[src/rtl/qdec_pkg.sv]
// Shared types and Gray-code helpers for the quadrature decoder.
package qdec_pkg;

    typedef logic [1:0] ab_t;

    typedef enum logic {
        QDEC_INIT,
        QDEC_RUN
    } qdec_state_e;

    localparam ab_t AB_00 = 2'b00;
    localparam ab_t AB_01 = 2'b01;
    localparam ab_t AB_11 = 2'b11;
    localparam ab_t AB_10 = 2'b10;

    // Successor of an AB level in the forward (count-up) direction.
    function automatic ab_t qdec_fwd_next(input ab_t ab);
        case (ab)
            AB_00:   return AB_01;
            AB_01:   return AB_11;
            AB_11:   return AB_10;
            default: return AB_00;
        endcase
    endfunction

endpackage

[src/rtl/qdec_sync_filter.sv]
// One encoder phase: 2-flop synchronizer, plus a stability filter when QDEC_FILTER_EN is defined.
// acc_next_o is the level acc_o will hold after the next edge.
module qdec_sync_filter #(
    parameter int unsigned FILT_LEN = 4
) (
    input  logic clk,
    input  logic reset_n,
    input  logic d_i,
    input  logic init_i,
    output logic acc_o,
    output logic acc_next_o
);

    logic [1:0] sync_q;

    always_ff @(posedge clk or negedge reset_n) begin
        if (!reset_n) begin
            sync_q <= 2'b00;
        end else begin
            sync_q <= {sync_q[0], d_i};
        end
    end

`ifdef QDEC_FILTER_EN
    localparam int unsigned CNT_W = 8;

    logic             acc_q;
    logic             acc_d;
    logic [CNT_W-1:0] cnt_q;
    logic [CNT_W-1:0] cnt_d;

    // Count consecutive cycles the synchronized level disagrees with the accepted one.
    always_comb begin
        acc_d = acc_q;
        cnt_d = cnt_q;
        if (init_i) begin
            acc_d = sync_q[1];
            cnt_d = '0;
        end else if (sync_q[1] == acc_q) begin
            cnt_d = '0;
        end else if (cnt_q == CNT_W'(FILT_LEN - 1)) begin
            acc_d = sync_q[1];
            cnt_d = '0;
        end else begin
            cnt_d = cnt_q + CNT_W'(1);
        end
    end

    always_ff @(posedge clk or negedge reset_n) begin
        if (!reset_n) begin
            acc_q <= 1'b0;
            cnt_q <= '0;
        end else begin
            acc_q <= acc_d;
            cnt_q <= cnt_d;
        end
    end

    assign acc_o      = acc_q;
    assign acc_next_o = acc_d;
`else
    assign acc_o      = sync_q[1];
    assign acc_next_o = sync_q[0];

    // init and FILT_LEN only matter when the filter is built.
    logic unused_cfg;
    assign unused_cfg = init_i | (FILT_LEN == 0);
`endif

endmodule

[src/rtl/quadrature_decoder.sv]
// Quadrature A/B decoder: 4x step/dir events, modulo-2^N position, sticky illegal-jump flag.
// Optional input glitch filter enabled by defining QDEC_FILTER_EN.
module quadrature_decoder
    import qdec_pkg::*;
#(
    parameter int unsigned N        = 16,
    parameter int unsigned FILT_LEN = 4
) (
    input  logic         clk,
    input  logic         reset_n,
    input  logic         qa,
    input  logic         qb,
    input  logic         clear,
    input  logic         load,
    input  logic [N-1:0] load_val,
    input  logic         err_clr,
    output logic         step,
    output logic         dir,
    output logic [N-1:0] position,
    output logic         err,
    output logic         ready
);

`ifdef QDEC_FILTER_EN
    localparam int unsigned INIT_CYC = 2 + FILT_LEN;
`else
    localparam int unsigned INIT_CYC = 2;
`endif
    localparam int unsigned CNT_W = 9;

    qdec_state_e      state_q;
    logic [CNT_W-1:0] init_cnt_q;
    ab_t              prev_ab_q;
    logic             step_q;
    logic             dir_q;
    logic [N-1:0]     pos_q;
    logic             err_q;
    logic             ready_q;

    logic acc_a, acc_b, nxt_a, nxt_b;
    logic init_c;
    ab_t  cur_ab;
    ab_t  nxt_ab;
    logic fwd_c, rev_c, jump_c;

    assign init_c = (state_q == QDEC_INIT);

    qdec_sync_filter #(.FILT_LEN(FILT_LEN)) u_sync_a (
        .clk        (clk),
        .reset_n    (reset_n),
        .d_i        (qa),
        .init_i     (init_c),
        .acc_o      (acc_a),
        .acc_next_o (nxt_a)
    );

    qdec_sync_filter #(.FILT_LEN(FILT_LEN)) u_sync_b (
        .clk        (clk),
        .reset_n    (reset_n),
        .d_i        (qb),
        .init_i     (init_c),
        .acc_o      (acc_b),
        .acc_next_o (nxt_b)
    );

    assign cur_ab = {acc_a, acc_b};
    assign nxt_ab = {nxt_a, nxt_b};

    // Classify the accepted AB change; only meaningful once running.
    always_comb begin
        fwd_c  = 1'b0;
        rev_c  = 1'b0;
        jump_c = 1'b0;
        if (state_q == QDEC_RUN) begin
            fwd_c  = (cur_ab == qdec_fwd_next(prev_ab_q));
            rev_c  = (prev_ab_q == qdec_fwd_next(cur_ab));
            jump_c = ((cur_ab ^ prev_ab_q) == 2'b11);
        end
    end

    always_ff @(posedge clk or negedge reset_n) begin
        if (!reset_n) begin
            state_q    <= QDEC_INIT;
            init_cnt_q <= '0;
            prev_ab_q  <= AB_00;
            step_q     <= 1'b0;
            dir_q      <= 1'b0;
            pos_q      <= '0;
            err_q      <= 1'b0;
            ready_q    <= 1'b0;
        end else begin
            step_q <= 1'b0;

            // Prime prev_ab with the settled input level so the first RUN cycle sees no change.
            if (state_q == QDEC_INIT) begin
                if (init_cnt_q == CNT_W'(INIT_CYC - 1)) begin
                    state_q   <= QDEC_RUN;
                    ready_q   <= 1'b1;
                    prev_ab_q <= nxt_ab;
                end else begin
                    init_cnt_q <= init_cnt_q + CNT_W'(1);
                end
            end else begin
                prev_ab_q <= cur_ab;
                if (fwd_c || rev_c) begin
                    step_q <= 1'b1;
                    dir_q  <= fwd_c;
                end
            end

            if (clear) begin
                pos_q <= '0;
            end else if (load) begin
                pos_q <= load_val;
            end else if (fwd_c) begin
                pos_q <= pos_q + N'(1);
            end else if (rev_c) begin
                pos_q <= pos_q - N'(1);
            end

            if (jump_c) begin
                err_q <= 1'b1;
            end else if (err_clr) begin
                err_q <= 1'b0;
            end
        end
    end

    assign step     = step_q;
    assign dir      = dir_q;
    assign position = pos_q;
    assign err      = err_q;
    assign ready    = ready_q;

endmodule

[config.mk]
export PLATFORM = ihp-sg13g2
export DESIGN_NAME = quadrature_decoder
export DESIGN_NICKNAME = d
export VERILOG_FILES = /design/src/rtl/qdec_pkg.sv /design/src/rtl/qdec_sync_filter.sv /design/src/rtl/quadrature_decoder.sv
export SDC_FILE = /design/constraint.sdc
export NUM_CORES = 1
export LEC_CHECK = 0
export BUFFER_PORTS_ARGS = -buffer_cell sg13g2_buf_2
export CAP_MARGIN = 5
export CORE_MARGIN = 22
export CORE_UTILIZATION = 26
export DETAILED_ROUTE_END_ITERATION = 8
export GPL_TIMING_DRIVEN = 0
export SKIP_LAST_GASP = 1
export SLEW_MARGIN = 15
export SYNTH_ARGS = -nofsm -noshare
export SYNTH_HDL_FRONTEND = slang
export SYNTH_SLANG_ARGS = --single-unit
[constraint.sdc]
create_clock -name clk -period 1.6 [get_ports clk]
set_input_delay 0.16 -clock clk [delete_from_list [all_inputs] [get_ports clk]]
set_output_delay 0.16 -clock clk [all_outputs]
set_load 0.005 [all_outputs]
* Word-level counts from Yosys, hierarchy flattened *
Cells that the tools add are included.

operators by class
  mux-type cells = 19
  reduce and logical (&&, ||, !) cells = 9
  bitwise operators = 3
  equal/unequal tests = 8
  $add $sub $neg = 3

operators by type and width
  operator                 count
  $mux W16                 4
  $add A16 B1 Y16 const B  1
  $sub A16 B1 Y16 const B  1
  $pmux W2 S3              2
  $add A9 B1 Y9 const B    1
  $eq A9 B1 Y1 const B     1
  $mux W1                  9
  $mux W2                  4
  $eq A2 B2 Y1 const B     3
  $reduce_and A2 Y1        3
  $eq A2 B1 Y1 const B     2
  $eq A2 B2 Y1             2
  $logic_not A2 Y1         2
  $reduce_bool A2 Y1       2
  $reduce_bool A4 Y1       1
  $not A1 Y1               2
  $xor A2 B2 Y2            1
  $logic_or A1 B1 Y1       1

word-level totals
  register bits = 36
  input port bits = 23
  output and inout port bits = 20
  logic and storage cells = 52

* Longest topological paths before layout *
Gate-level depths: netlist (run 1).

  depth in word-level cells = 9
  mapped depth = 7
  gate-level depth less buffers = 5

* By module *
Synthesis (run 1) repeated with hierarchy kept, for this count alone.

second synthesis, totals
  cells, all modules = 260
  area total of the unflattened synthesis = 4,040.2 um2

modules (own cells, without submodules)
  module              cells an instance  instances  sequential area each (um2)  area an instance (um2)
  quadrature_decoder  256                1          1,567.6                     3,844.3
  qdec_sync_filter    2                  2          98.0                        98.0

* Worst setup path before layout (run 1) *
OpenSTA, ideal clock, no wires.

  path kind = register to register
  start point = reg prev_ab_q[0]
  end point = reg pos_q[10] (netlist: position[10])
  period minus slack after synthesis = 1,314 ps
  library setup time = 125 ps
  required time = 1,475 ps
  cell stages (with the launch flop) = 7
  buffers on the path = 1
  data arrival time = 1,189 ps
  path slack = 286 ps
  cell sequence = dfrbpq_1 -> xnor2_1 -> xnor2_1 -> nand2_2 -> buf_4 -> a22oi_1 -> nand3_1

on the way
  cells in the longest elaborated chain, start to end = 8
  elaborated cells on any way between the ends = 13
  classes of those cells = 4 x eq/ne; 7 x mux; 2 x reduce/logical

ends and longest elaborated chain
  element                                     line                       source
  start, declared                             quadrature_decoder.sv:33   ab_t prev_ab_q;
  start signal, assigned                      quadrature_decoder.sv:99   prev_ab_q <= nxt_ab;
  start signal, assigned                      quadrature_decoder.sv:104  prev_ab_q <= cur_ab;
  $eq A2 B2 Y1, or another cell as far along  qdec_pkg.sv:18             case (ab)
  $pmux W2 S3                                 qdec_pkg.sv:18
  $mux W2                                     quadrature_decoder.sv:74   if (state_q == QDEC_RUN) begin
  $eq A2 B2 Y1                                quadrature_decoder.sv:75   fwd_c = (cur_ab == qdec_fwd_next(prev_ab_q));
  $mux W1                                     quadrature_decoder.sv:74
  $mux W16                                    quadrature_decoder.sv:115  end else if (fwd_c) begin
  $mux W16                                    quadrature_decoder.sv:113  end else if (load) begin
  $mux W16                                    quadrature_decoder.sv:111  if (clear) begin
  end signal, assigned                        quadrature_decoder.sv:114  pos_q <= load_val;
  end signal, assigned                        quadrature_decoder.sv:116  pos_q <= pos_q + N'(1);
  end signal, assigned                        quadrature_decoder.sv:118  pos_q <= pos_q - N'(1);
  end, declared                               quadrature_decoder.sv:36   logic [N-1:0] pos_q;

Parallel ways exist; a longest one is shown, timed or not. The select of a mux whose other input is x is not followed.
A chain may end at the register's enable or synchronous reset.

* Worst setup path after layout (run 1) *
  start point = reg state_q
  end point = reg pos_q[13] (netlist: position[13])

on the way
  cells in the longest elaborated chain, start to end = 4
  elaborated cells on any way between the ends = 6
  classes of those cells = 5 x mux; 1 x reduce/logical

ends and longest elaborated chain
  element                 line                       source
  start, declared         quadrature_decoder.sv:31   qdec_state_e state_q;
  start signal, assigned  quadrature_decoder.sv:83   state_q <= QDEC_INIT;
  start signal, assigned  quadrature_decoder.sv:97   state_q <= QDEC_RUN;
  $mux W1                 quadrature_decoder.sv:74
  $mux W16                quadrature_decoder.sv:115
  $mux W16                quadrature_decoder.sv:113
  $mux W16                quadrature_decoder.sv:111

Parallel ways exist; a longest one is shown, timed or not.

==> impl_metrics.py, run 1 <==
metrics = {
    "min_path": {
        "whs_path_depth": 2,
        "hold_class": "in2reg",
        "min_from": "err_clr",
        "holdPathEnd": "err$_DFFE_PN0P_",
    },
    "timing": {
        "rsz0062_at_grt": "yes",
        "drv_slew": 0,
        "timing.fmax_ghz": 0.674,
        "finalSetupViolations": 0,
        "finalSetupTns_ns": 0,
        "finalCritPeriodShare_pct": 92.7,
        "finalHoldViolCount": 0,
        "slew-limit-headroom_pct": 87.3,
        "finalWorstSetupSlack_ns": 0.117,
        "skew_ns": 0.00552,
        "tightest_slew_ns": 0.317,
        "drv_fanout": 0,
        "finalCriticalPeriod_ns": 1.48,
    },
    "pwr": {
        "p_total_mw": 2.10,
        "internal_power_mw": 1.64,
        "seqPwrFrac_pct": 62.7,
        "p_leak_nw": 657,
        "comb_power_share_pct": 16.7,
        "peakVddDrop_mv": 4.35,
        "p_per_area_mw_per_mm2": 434,
        "clkPwrFrac_pct": 20.6,
        "sw_frac_of_total_pct": 21.8,
        "power.switching_mw": 0.458,
    },
    "placed_design": {
        "placed_cells": 321,
        "io_buffers": 40,
        "post-dp-hpwl_um": 7700,
        "pre_cts_ws_ns": -0.198,
        "place_congestion": 0.478,
    },
    "die": {
        "core_area_mm2": 0.0151,
        "die_x_um": 169,
        "rows": 32,
        "dieArea_mm2": 0.0286,
        "start_util_pct": 27.0,
        "ios": 43,
        "fp.dieH_um": 169,
        "nWellTaps": 0,
    },
    "setup_path": {
        "critPathKind": "reg2reg",
        "crit_path_top_delay_cell": "nor3_1",
        "crit_top_cell": "buf_1",
        "crit_path_start_kind": "register",
        "cp_max_fo": 8,
        "required_ns": 1.71,
        "critPathArrivalTime_ns": 1.59,
        "max_stage_delay_ns": 0.25,
        "reg2reg_to": "position[13]$_DFFE_PN0P_",
        "end_kind": "register",
        "path_cells": "buf_4 > buf_1 > inv_1 > buf_1 > nor3_1 > nand4_1 > a21o_1 > nand3_1",
        "reg2reg_slack_ns": 0.12,
        "reg2reg_from": "state_q$_DFF_PN0_",
        "rr_worst_depth": 8,
    },
    "yosys": {
        "synthesis.nets": 281,
        "yosysTopAreaCell": "dfrbpq_1",
        "syn_avg_cell_area_um2": 15.8,
        "seq_area_frac_synth_pct": 43.3,
        "yosysWarnings": 1,
        "yosys.area.top_type_share_pct": 43.3,
        "synth_ff_type": "dfrbpq_1",
        "yosysUniqueCellTypes": 29,
        "synth_area_leaders": "dfrbpq_1 (43%), nand3_1 (6.7%), nor3_1 (4.7%), mux2_1 (4.0%), a22oi_1 (3.7%)",
        "synth_area_mm2": 0.00407,
        "synthCells": 258,
        "ys_ff_latch": 36,
    },
    "routing": {
        "first_pass_iters": 4,
        "drt-wirelength-per-cell_um": 28.8,
        "wl_um": 9780,
        "vias_per_cell": 6.62,
        "wl_metal2_um": 5070,
        "wl_metal3_um": 4200,
        "ant_nets": 0,
        "wl_metal4_um": 486,
        "drc": 0,
        "drt-initial-drc-count": 145,
        "vias": 2251,
    },
    "cells_and_area": {
        "fin_util_pct": 32.0,
        "seqCellArea_mm2": 0.00176,
        "nFillCells": 1028,
        "antennaDiodeCount": 0,
        "fin_nets": 361,
        "final_cells": 340,
        "drive_gt1_share_pct": 17.4,
        "multi_input_area_mm2": 0.00209,
        "syn_to_final_growth_pct": 18.7,
    },
    "global_route": {
        "grt_start_max_net_pins": 9,
        "antenna_found_initial": 0,
        "gr-usage-all-layers_pct": 4.67,
        "grt_overflow": 0,
        "first_global_vias": 2216,
        "grt_pass1_wl_um": 14900,
    },
    "clock_tree": {
        "clkSinkCount": 36,
        "cts_tree": "done",
        "cts.clk_slew.worst_paths_ns": 0.04,
        "h-tree-depth": 3,
        "cts_buffers": 9,
        "clock_latency_ns": 0.23,
        "clock_path_buffers": 2,
        "clockRootBuffer": "buf_4",
    },
    "job": {
        "cap_viol_max_count": 0,
    },
    "outcome": {
        "status": "finished clean",
    },
}
area by class of cell:
cell class	count	area share [%]
multi-input cells	195	43.3
flip-flops and latches	36	36.5
repair buffers	69	12.6
plain buffers	16	3.19
clock buffers	9	2.70
inverters	11	1.24
clock inverters	4	0.450
repair_timing:
action	4_1_cts	5_1_grt
setup buffers	2	2
resized for setup	0	1
endpoints found under the hold margin	0	2
setup endpoints to repair	8	8
hold buffers	0	2
pin swaps	2	2
synth_stat cells (2+ instances only):
cell and number:
or2_1 6, nand4_1 12, xnor2_1 8, nor4_1 11
a21o_1 5, buf_1 12, nand2_1 18, nor3_1 21
a21oi_1 12, mux2_1 9, nand3_1 30, and3_1 11
a22oi_1 14, nand3b_1 2, dfrbpq_1 36, nor2_1 6
buf_4 2, o21ai_1 10, inv_1 11, xor2_1 8
or4_1 6
flip-flops by register name, indices dropped and copies added (netlist names):
signal           flops
dir                  1
ready                1
init_cnt_q           9
position            16
prev_ab_q            2
step                 1
u_sync_b.sync_q      2
state_q              1
u_sync_a.sync_q      2
err                  1
worst max-delay path by stage:
stage	startpoint	to	cells after the start
2_1_floorplan	prev_ab_q[0]$_DFFE_PN0P_	position[10]$_DFFE_PN0P_	6
3_3_place_gp	prev_ab_q[0]$_DFFE_PN0P_	position[15]$_DFFE_PN0P_	6
3_5_place_dp	prev_ab_q[0]$_DFFE_PN0P_	position[13]$_DFFE_PN0P_	8
4_1_cts	prev_ab_q[1]$_DFFE_PN0P_	position[15]$_DFFE_PN0P_	8
5_1_grt	prev_ab_q[0]$_DFFE_PN0P_	position[15]$_DFFE_PN0P_	8
6_report	state_q$_DFF_PN0_	position[13]$_DFFE_PN0P_	8
cells by family (layout without fill, tap and decap cells):
| kind of cell | count (synthesis) | count (layout) | share of synthesized area [%] |
|---|---|---|---|
| AND/OR/NAND/NOR | 128 | 128 | 31.0 |
| AO/OA/AOI/OAI | 41 | 41 | 10.2 |
| flip-flops | 36 | 36 | 43.3 |
| buffers and inverters | 27 | 109 | 5.26 |
| XOR/XNOR | 16 | 16 | 5.70 |
| multiplexers | 10 | 10 | 4.50 |
power groups by stage:
stage | Combinational [mW] | Sequential [mW] | Clock (mW)
after global placement | 0.318 | 1.33 | 0
after CTS | 0.348 | 1.31 | 0.447
after detailed placement | 0.344 | 1.33 | 0
final | 0.350 | 1.31 | 0.433
after global routing | 0.388 | 1.32 | 0.488
after floorplan | 0.197 | 1.32 | 0
critical path: cells and delay by family, from the launching register on:
| kind | cells | cell delay, ns |
|---|---|---|
| flip-flops | 1 | 0.18 |
| buffers and inverters | 4 | 0.53 |
| AO/OA/AOI/OAI | 1 | 0.16 |
| AND/OR/NAND/NOR | 3 | 0.49 |
per-stage QoR:
stage	instance area, µm²	hold slack, ns
after floorplan	4070	0.192
after global placement	4430	0.198
after detailed placement	4600	0.199
after CTS	4770	0.00276
after global routing	4830	0.0624
final	4830	0.0767
per-layer routing:
metal / vias to the layer above / GRT usage (%) / share of wire (%)
Metal3: 91 / 7.47 / 43
Metal4: 4 / 0.0633 / 5.0
Metal1: 1152 / - / -
Metal5: - / 0 / 0.26
Metal2: 1004 / 11.6 / 52
placed cells by master, fill, tap and decap left out, drive strengths merged:
master	netlist	routed
dlygate4sd3	0	2
or2	7	7
buf	15	91
nor3	21	21
nor2	6	6
nor4	12	12
xnor2	8	8
a21oi	12	12
nand2	19	19
a22oi	14	14
a21o	5	5
and3	11	11
or4	7	7
dlygate4sd2	1	1
nand3b	2	2
nand4	12	12
o21ai	10	10
mux2	10	10
dfrbpq	36	36
nor2b	1	1
inv	11	15
xor2	8	8
nand3	30	30
Note: power is estimated with default switching activity, not from simulation.
==> run 2, diff against run 1 <==
- clock period: 1.6 -> 1.7 ns (I/O delays scaled with it)
==> impl_metrics.py, run 2 (synthesis gave the netlist of run 1 again) <==
metrics = {
    "outcome": {
        "status": "finished clean",
    },
    "setup_path": {
        "cp_max_fo": 8,
        "reg2reg_to": "position[15]$_DFFE_PN0P_",
        "critPathKind": "reg2reg",
        "crit_path_start_kind": "register",
        "reg2reg_slack_ns": 0.19,
        "required_ns": 1.81,
        "critPathArrivalTime_ns": 1.62,
        "reg2reg_from": "prev_ab_q[1]$_DFFE_PN0P_",
        "end_kind": "register",
        "rr_worst_depth": 8,
    },
    "placed_design": {
        "dpl_cell_area_mm2": 0.00460,
        "post-dp-hpwl_um": 7700,
        "placed_cells": 321,
        "io_buffers": 40,
        "place_congestion": 0.478,
    },
    "global_route": {
        "gr-usage-all-layers_pct": 4.67,
        "grt_overflow": 0,
        "antenna_found_initial": 0,
        "first_global_vias": 2216,
        "grt_start_max_net_pins": 9,
        "grt_pass1_wl_um": 14900,
    },
    "min_path": {
        "holdPathEnd": "err$_DFFE_PN0P_",
        "hold_class": "in2reg",
        "min_from": "err_clr",
        "whs_path_depth": 2,
    },
    "die": {
        "rows": 32,
        "ios": 43,
        "die_x_um": 169,
        "fp.dieH_um": 169,
        "nWellTaps": 0,
        "core_area_mm2": 0.0151,
        "dieArea_mm2": 0.0286,
        "start_util_pct": 27.0,
    },
    "routing": {
        "wl_metal4_um": 448,
        "drt-initial-drc-count": 166,
        "first_pass_iters": 4,
        "wl_metal3_um": 4250,
        "wl_metal2_um": 5050,
        "top_layer": "Metal4",
        "ant_nets": 0,
        "drc": 0,
        "wl_um": 9750,
        "drt-wirelength-per-cell_um": 28.8,
        "vias": 2205,
        "vias_per_cell": 6.52,
    },
    "cells_and_area": {
        "finalInstanceArea_mm2": 0.00480,
        "layout_commonest_cell": "buf_2",
        "drive_gt1_share_pct": 17.2,
        "final_cells": 338,
        "largest_reg_flops": 16,
        "final_cell_mix": "buf_2 (41), buf_1 (36), dfrbpq_1 (36), nand3_1 (30), nor3_1 (21)",
        "fin_nets": 359,
        "syn_to_final_growth_pct": 18.0,
        "antennaDiodeCount": 0,
    },
    "clock_tree": {
        "cts_buffers": 9,
        "cts.clk_slew.worst_paths_ns": 0.05,
        "clock_path_buffers": 2,
        "clkSinkCount": 36,
        "clock_latency_ns": 0.23,
        "h-tree-depth": 3,
        "cts_tree": "done",
        "clockRootBuffer": "buf_4",
    },
    "timing": {
        "finalHoldViolCount": 0,
        "skew_ns": 0.00693,
        "timing.fmax_ghz": 0.661,
        "slew-limit-headroom_pct": 85.2,
        "finalSetupViolations": 0,
        "finalCriticalPeriod_ns": 1.51,
        "drv_fanout": 0,
        "drv_slew": 0,
        "tightest_slew_ns": 0.371,
        "rsz0062_at_grt": "no",
        "finalCritPeriodShare_pct": 89.0,
    },
    "pwr": {
        "p_leak_nw": 658,
        "peakVddDrop_mv": 4.11,
        "p_per_area_mw_per_mm2": 412,
    },
    "job": {
        "cap_viol_max_count": 0,
    },
}
==> run 2: cell count changes in the layout (fill, tap and decap cells not counted) <==
cell / previous run / this run
buf_1: 37 / 36
buf_8: 2 / 1
==> run 2: final cells by class <==
class                      count  area [µm²]
fill                        1033       10300
timing repair buffer          67         579
clock inverter                 4        21.8
sequential                    36        1760
inverter                      11        59.9
multi-input combinational    195        2090
buffer                        16         154
clock buffer                   9         131
==> run 2: routing by layer <==
metal | vias up | GRT usage (%)
Metal5 | - | 0
Metal1 | 1145 | -
Metal4 | 0 | 0.0633
Metal3 | 84 | 7.47
Metal2 | 976 | 11.6
==> run 2: how the worst max path moves through the flow <==
stage,from,to,slack [ns],depth (start not counted)
floorplan,prev_ab_q[0]$_DFFE_PN0P_,position[10]$_DFFE_PN0P_,0.39,6
global placement,prev_ab_q[0]$_DFFE_PN0P_,position[15]$_DFFE_PN0P_,-0.02,6
detailed placement,prev_ab_q[0]$_DFFE_PN0P_,position[13]$_DFFE_PN0P_,-0.1,8
CTS,prev_ab_q[1]$_DFFE_PN0P_,position[15]$_DFFE_PN0P_,0.11,8
global route,prev_ab_q[1]$_DFFE_PN0P_,position[15]$_DFFE_PN0P_,0.04,8
finish,prev_ab_q[1]$_DFFE_PN0P_,position[15]$_DFFE_PN0P_,0.19,8
==> run 2: power by group <==
group / switching (mW) / internal, mW / total (mW)
sequential: 0.0411 / 1.20 / 1.24
clock: 0.211 / 0.201 / 0.412
combinational: 0.184 / 0.145 / 0.329
total: 0.436 / 1.54 / 1.98
==> run 2: metrics by stage <==
step	TNS (ns)	hold slack (ns)	util, %	power (mW)	setup slack [ns]
final	0	0.0876	31.8	1.98	0.187
after global routing	0	0.0724	31.8	2.06	0.0351
after CTS	0	0.0128	31.6	1.99	0.114
after detailed placement	-0.638	0.199	30.5	1.57	-0.0981
after global placement	-0.0609	0.198	29.4	1.55	-0.0205
after floorplan	0	0.193	-	1.43	0.386
==> run 2: critical path: stages, from the launching register on <==
cell      delay, ns
dfrbpq_1       0.23
xor2_1         0.17
xnor2_1        0.17
buf_2          0.18
nand2_2        0.15
buf_4          0.13
buf_1          0.16
a22oi_1        0.11
nand3_1        0.10
==> run 2: repair_timing <==
action	CTS	global route
pin swaps	2	0
endpoints found under the hold margin	0	2
gates resized for setup	0	1
setup buffers	2	0
hold buffers	0	2
endpoints found under the setup margin	7	3
==> run 3, diff against run 2 <==
- CORE_ASPECT_RATIO: not set -> 1.5
- TNS_END_PERCENT: not set -> 50
==> impl_metrics.py, run 3 (synthesis gave the netlist of run 1 again) <==
metrics = {
    "pwr": {
        "p_leak_nw": 675,
        "p_total_mw": 2.21,
        "peakVddDrop_mv": 10.3,
        "p_per_area_mw_per_mm2": 455,
    },
    "clock_tree": {
        "cts_tree": "done",
        "cts_buffers": 9,
        "clkSinkCount": 36,
        "h-tree-depth": 3,
        "clockRootBuffer": "buf_8",
        "holdBufCountCts": 0,
        "cts.clk_slew.worst_paths_ns": 0.03,
        "clock_path_buffers": 2,
        "clock_latency_ns": 0.17,
    },
    "cells_and_area": {
        "drive_gt1_share_pct": 17.3,
        "antennaDiodeCount": 0,
        "largest_reg_flops": 16,
        "fin_nets": 357,
        "final_cells": 336,
        "layout_commonest_cell": "buf_2",
        "final_cell_mix": "buf_2 (41), buf_1 (36), dfrbpq_1 (36), nand3_1 (30), nor3_1 (21)",
        "syn_to_final_growth_pct": 19.2,
    },
    "timing": {
        "finalWorstSetupSlack_ns": 0.167,
        "finalCritPeriodShare_pct": 90.2,
        "hold_ws_ns": 0.0846,
        "drv_slew": 0,
        "timing.fmax_ghz": 0.652,
        "tightest_slew_ns": 0.385,
        "finalCriticalPeriod_ns": 1.53,
        "drv_fanout": 0,
        "finalSetupViolations": 0,
        "rsz0062_at_grt": "no",
        "skew_ns": 0.00336,
        "slew-limit-headroom_pct": 84.6,
        "finalHoldViolCount": 0,
    },
    "routing": {
        "vias": 2277,
        "vias_per_cell": 6.78,
        "first_pass_iters": 4,
        "wl_um": 10200,
        "ant_nets": 0,
        "drt-initial-drc-count": 186,
        "drc": 0,
        "drt-wirelength-per-cell_um": 30.3,
    },
    "die": {
        "fp.dieH_um": 197,
        "dieArea_mm2": 0.0288,
        "rows": 40,
        "start_util_pct": 26.5,
        "ios": 43,
        "die_x_um": 146,
        "core_area_mm2": 0.0154,
        "nWellTaps": 0,
    },
    "placed_design": {
        "pre_cts_ws_ns": -0.0896,
        "io_buffers": 40,
        "placed_cells": 321,
        "place_congestion": 0.492,
        "post-dp-hpwl_um": 8220,
    },
    "setup_path": {
        "required_ns": 1.75,
        "critPathArrivalTime_ns": 1.59,
        "cp_max_fo": 8,
        "critPathKind": "reg2reg",
        "reg2reg_from": "state_q$_DFF_PN0_",
        "cp-endpoint": "position[13]$_DFFE_PN0P_",
        "end_kind": "register",
        "cp-startpoint": "state_q$_DFF_PN0_",
        "reg2reg_to": "position[13]$_DFFE_PN0P_",
        "reg2reg_slack_ns": 0.17,
        "rr_worst_depth": 8,
        "crit_path_start_kind": "register",
    },
    "global_route": {
        "gr-usage-all-layers_pct": 4.99,
        "antenna_found_initial": 0,
        "grt_start_max_net_pins": 9,
        "grt_overflow": 0,
        "grt_pass1_wl_um": 15600,
        "first_global_vias": 2194,
    },
    "job": {
        "cap_viol_max_count": 0,
    },
    "min_path": {
        "min_from": "qb",
        "hold_class": "in2reg",
    },
    "outcome": {
        "status": "finished clean",
    },
}
-- run 3: timing repair --
action	in CTS	in global routing
gates cloned	0	0
resized for setup	0	1
pin swaps	2	0
endpoints found under the setup margin	7	6
setup buffers	2	0
-- run 3: worst max-delay path, stage by stage, from the launching register on --
cell	delay, ns
dfrbpq_1	0.17
buf_4	0.09
buf_1	0.17
inv_1	0.08
buf_1	0.17
nor3_1	0.28
nand4_1	0.25
a21o_1	0.17
nand3_1	0.03
-- run 3: where the power goes --
group | internal [mW] | switching, mW
Clock | 0.395 | 0.239
Sequential | 1.20 | 0.0412
Combinational | 0.142 | 0.188
Total | 1.74 | 0.468
-- run 3: area by class of cell --
type                            count  area (µm²)
Fill cell                        1045       10500
Multi-Input combinational cell    195        2090
Sequential cell                    36        1760
Timing Repair Buffer               65         546
Clock buffer                        9         212
Buffer                             16         154
Inverter                           11        59.9
Clock inverter                      4        21.8
-- run 3: worst min-delay path by stage --
stage | endpoint | slack, ns | cells after the start
after detailed placement | u_sync_a.sync_q[1]$_DFF_PN0_ | 0.20 | 0
final | u_sync_b.sync_q[0]$_DFF_PN0_ | 0.08 | 1
after global placement | u_sync_b.sync_q[1]$_DFF_PN0_ | 0.20 | 0
after CTS | u_sync_b.sync_q[0]$_DFF_PN0_ | 0.07 | 1
after floorplan | u_sync_b.sync_q[1]$_DFF_PN0_ | 0.19 | 0
after global routing | u_sync_b.sync_q[0]$_DFF_PN0_ | 0.07 | 1
-- run 3: per-layer routing --
layer	wire (µm)	global-route usage [%]	vias up	part of all wire, %
Metal4	993	0.418	0	9.7
Metal1	-	-	1146	-
Metal3	3970	6.75	109	39
Metal2	5230	13.7	1022	51
Metal5	0	0	-	0
-- run 3: stage by stage --
stage	TNS [ns]	instance area [µm²]	utilization, %
2_1_floorplan	0	4070	-
3_3_place_gp	0	4430	28.8
3_5_place_dp	-0.384	4600	29.9
4_1_cts	0	4850	31.5
5_1_grt	0	4850	31.5
6_report	0	4850	31.5
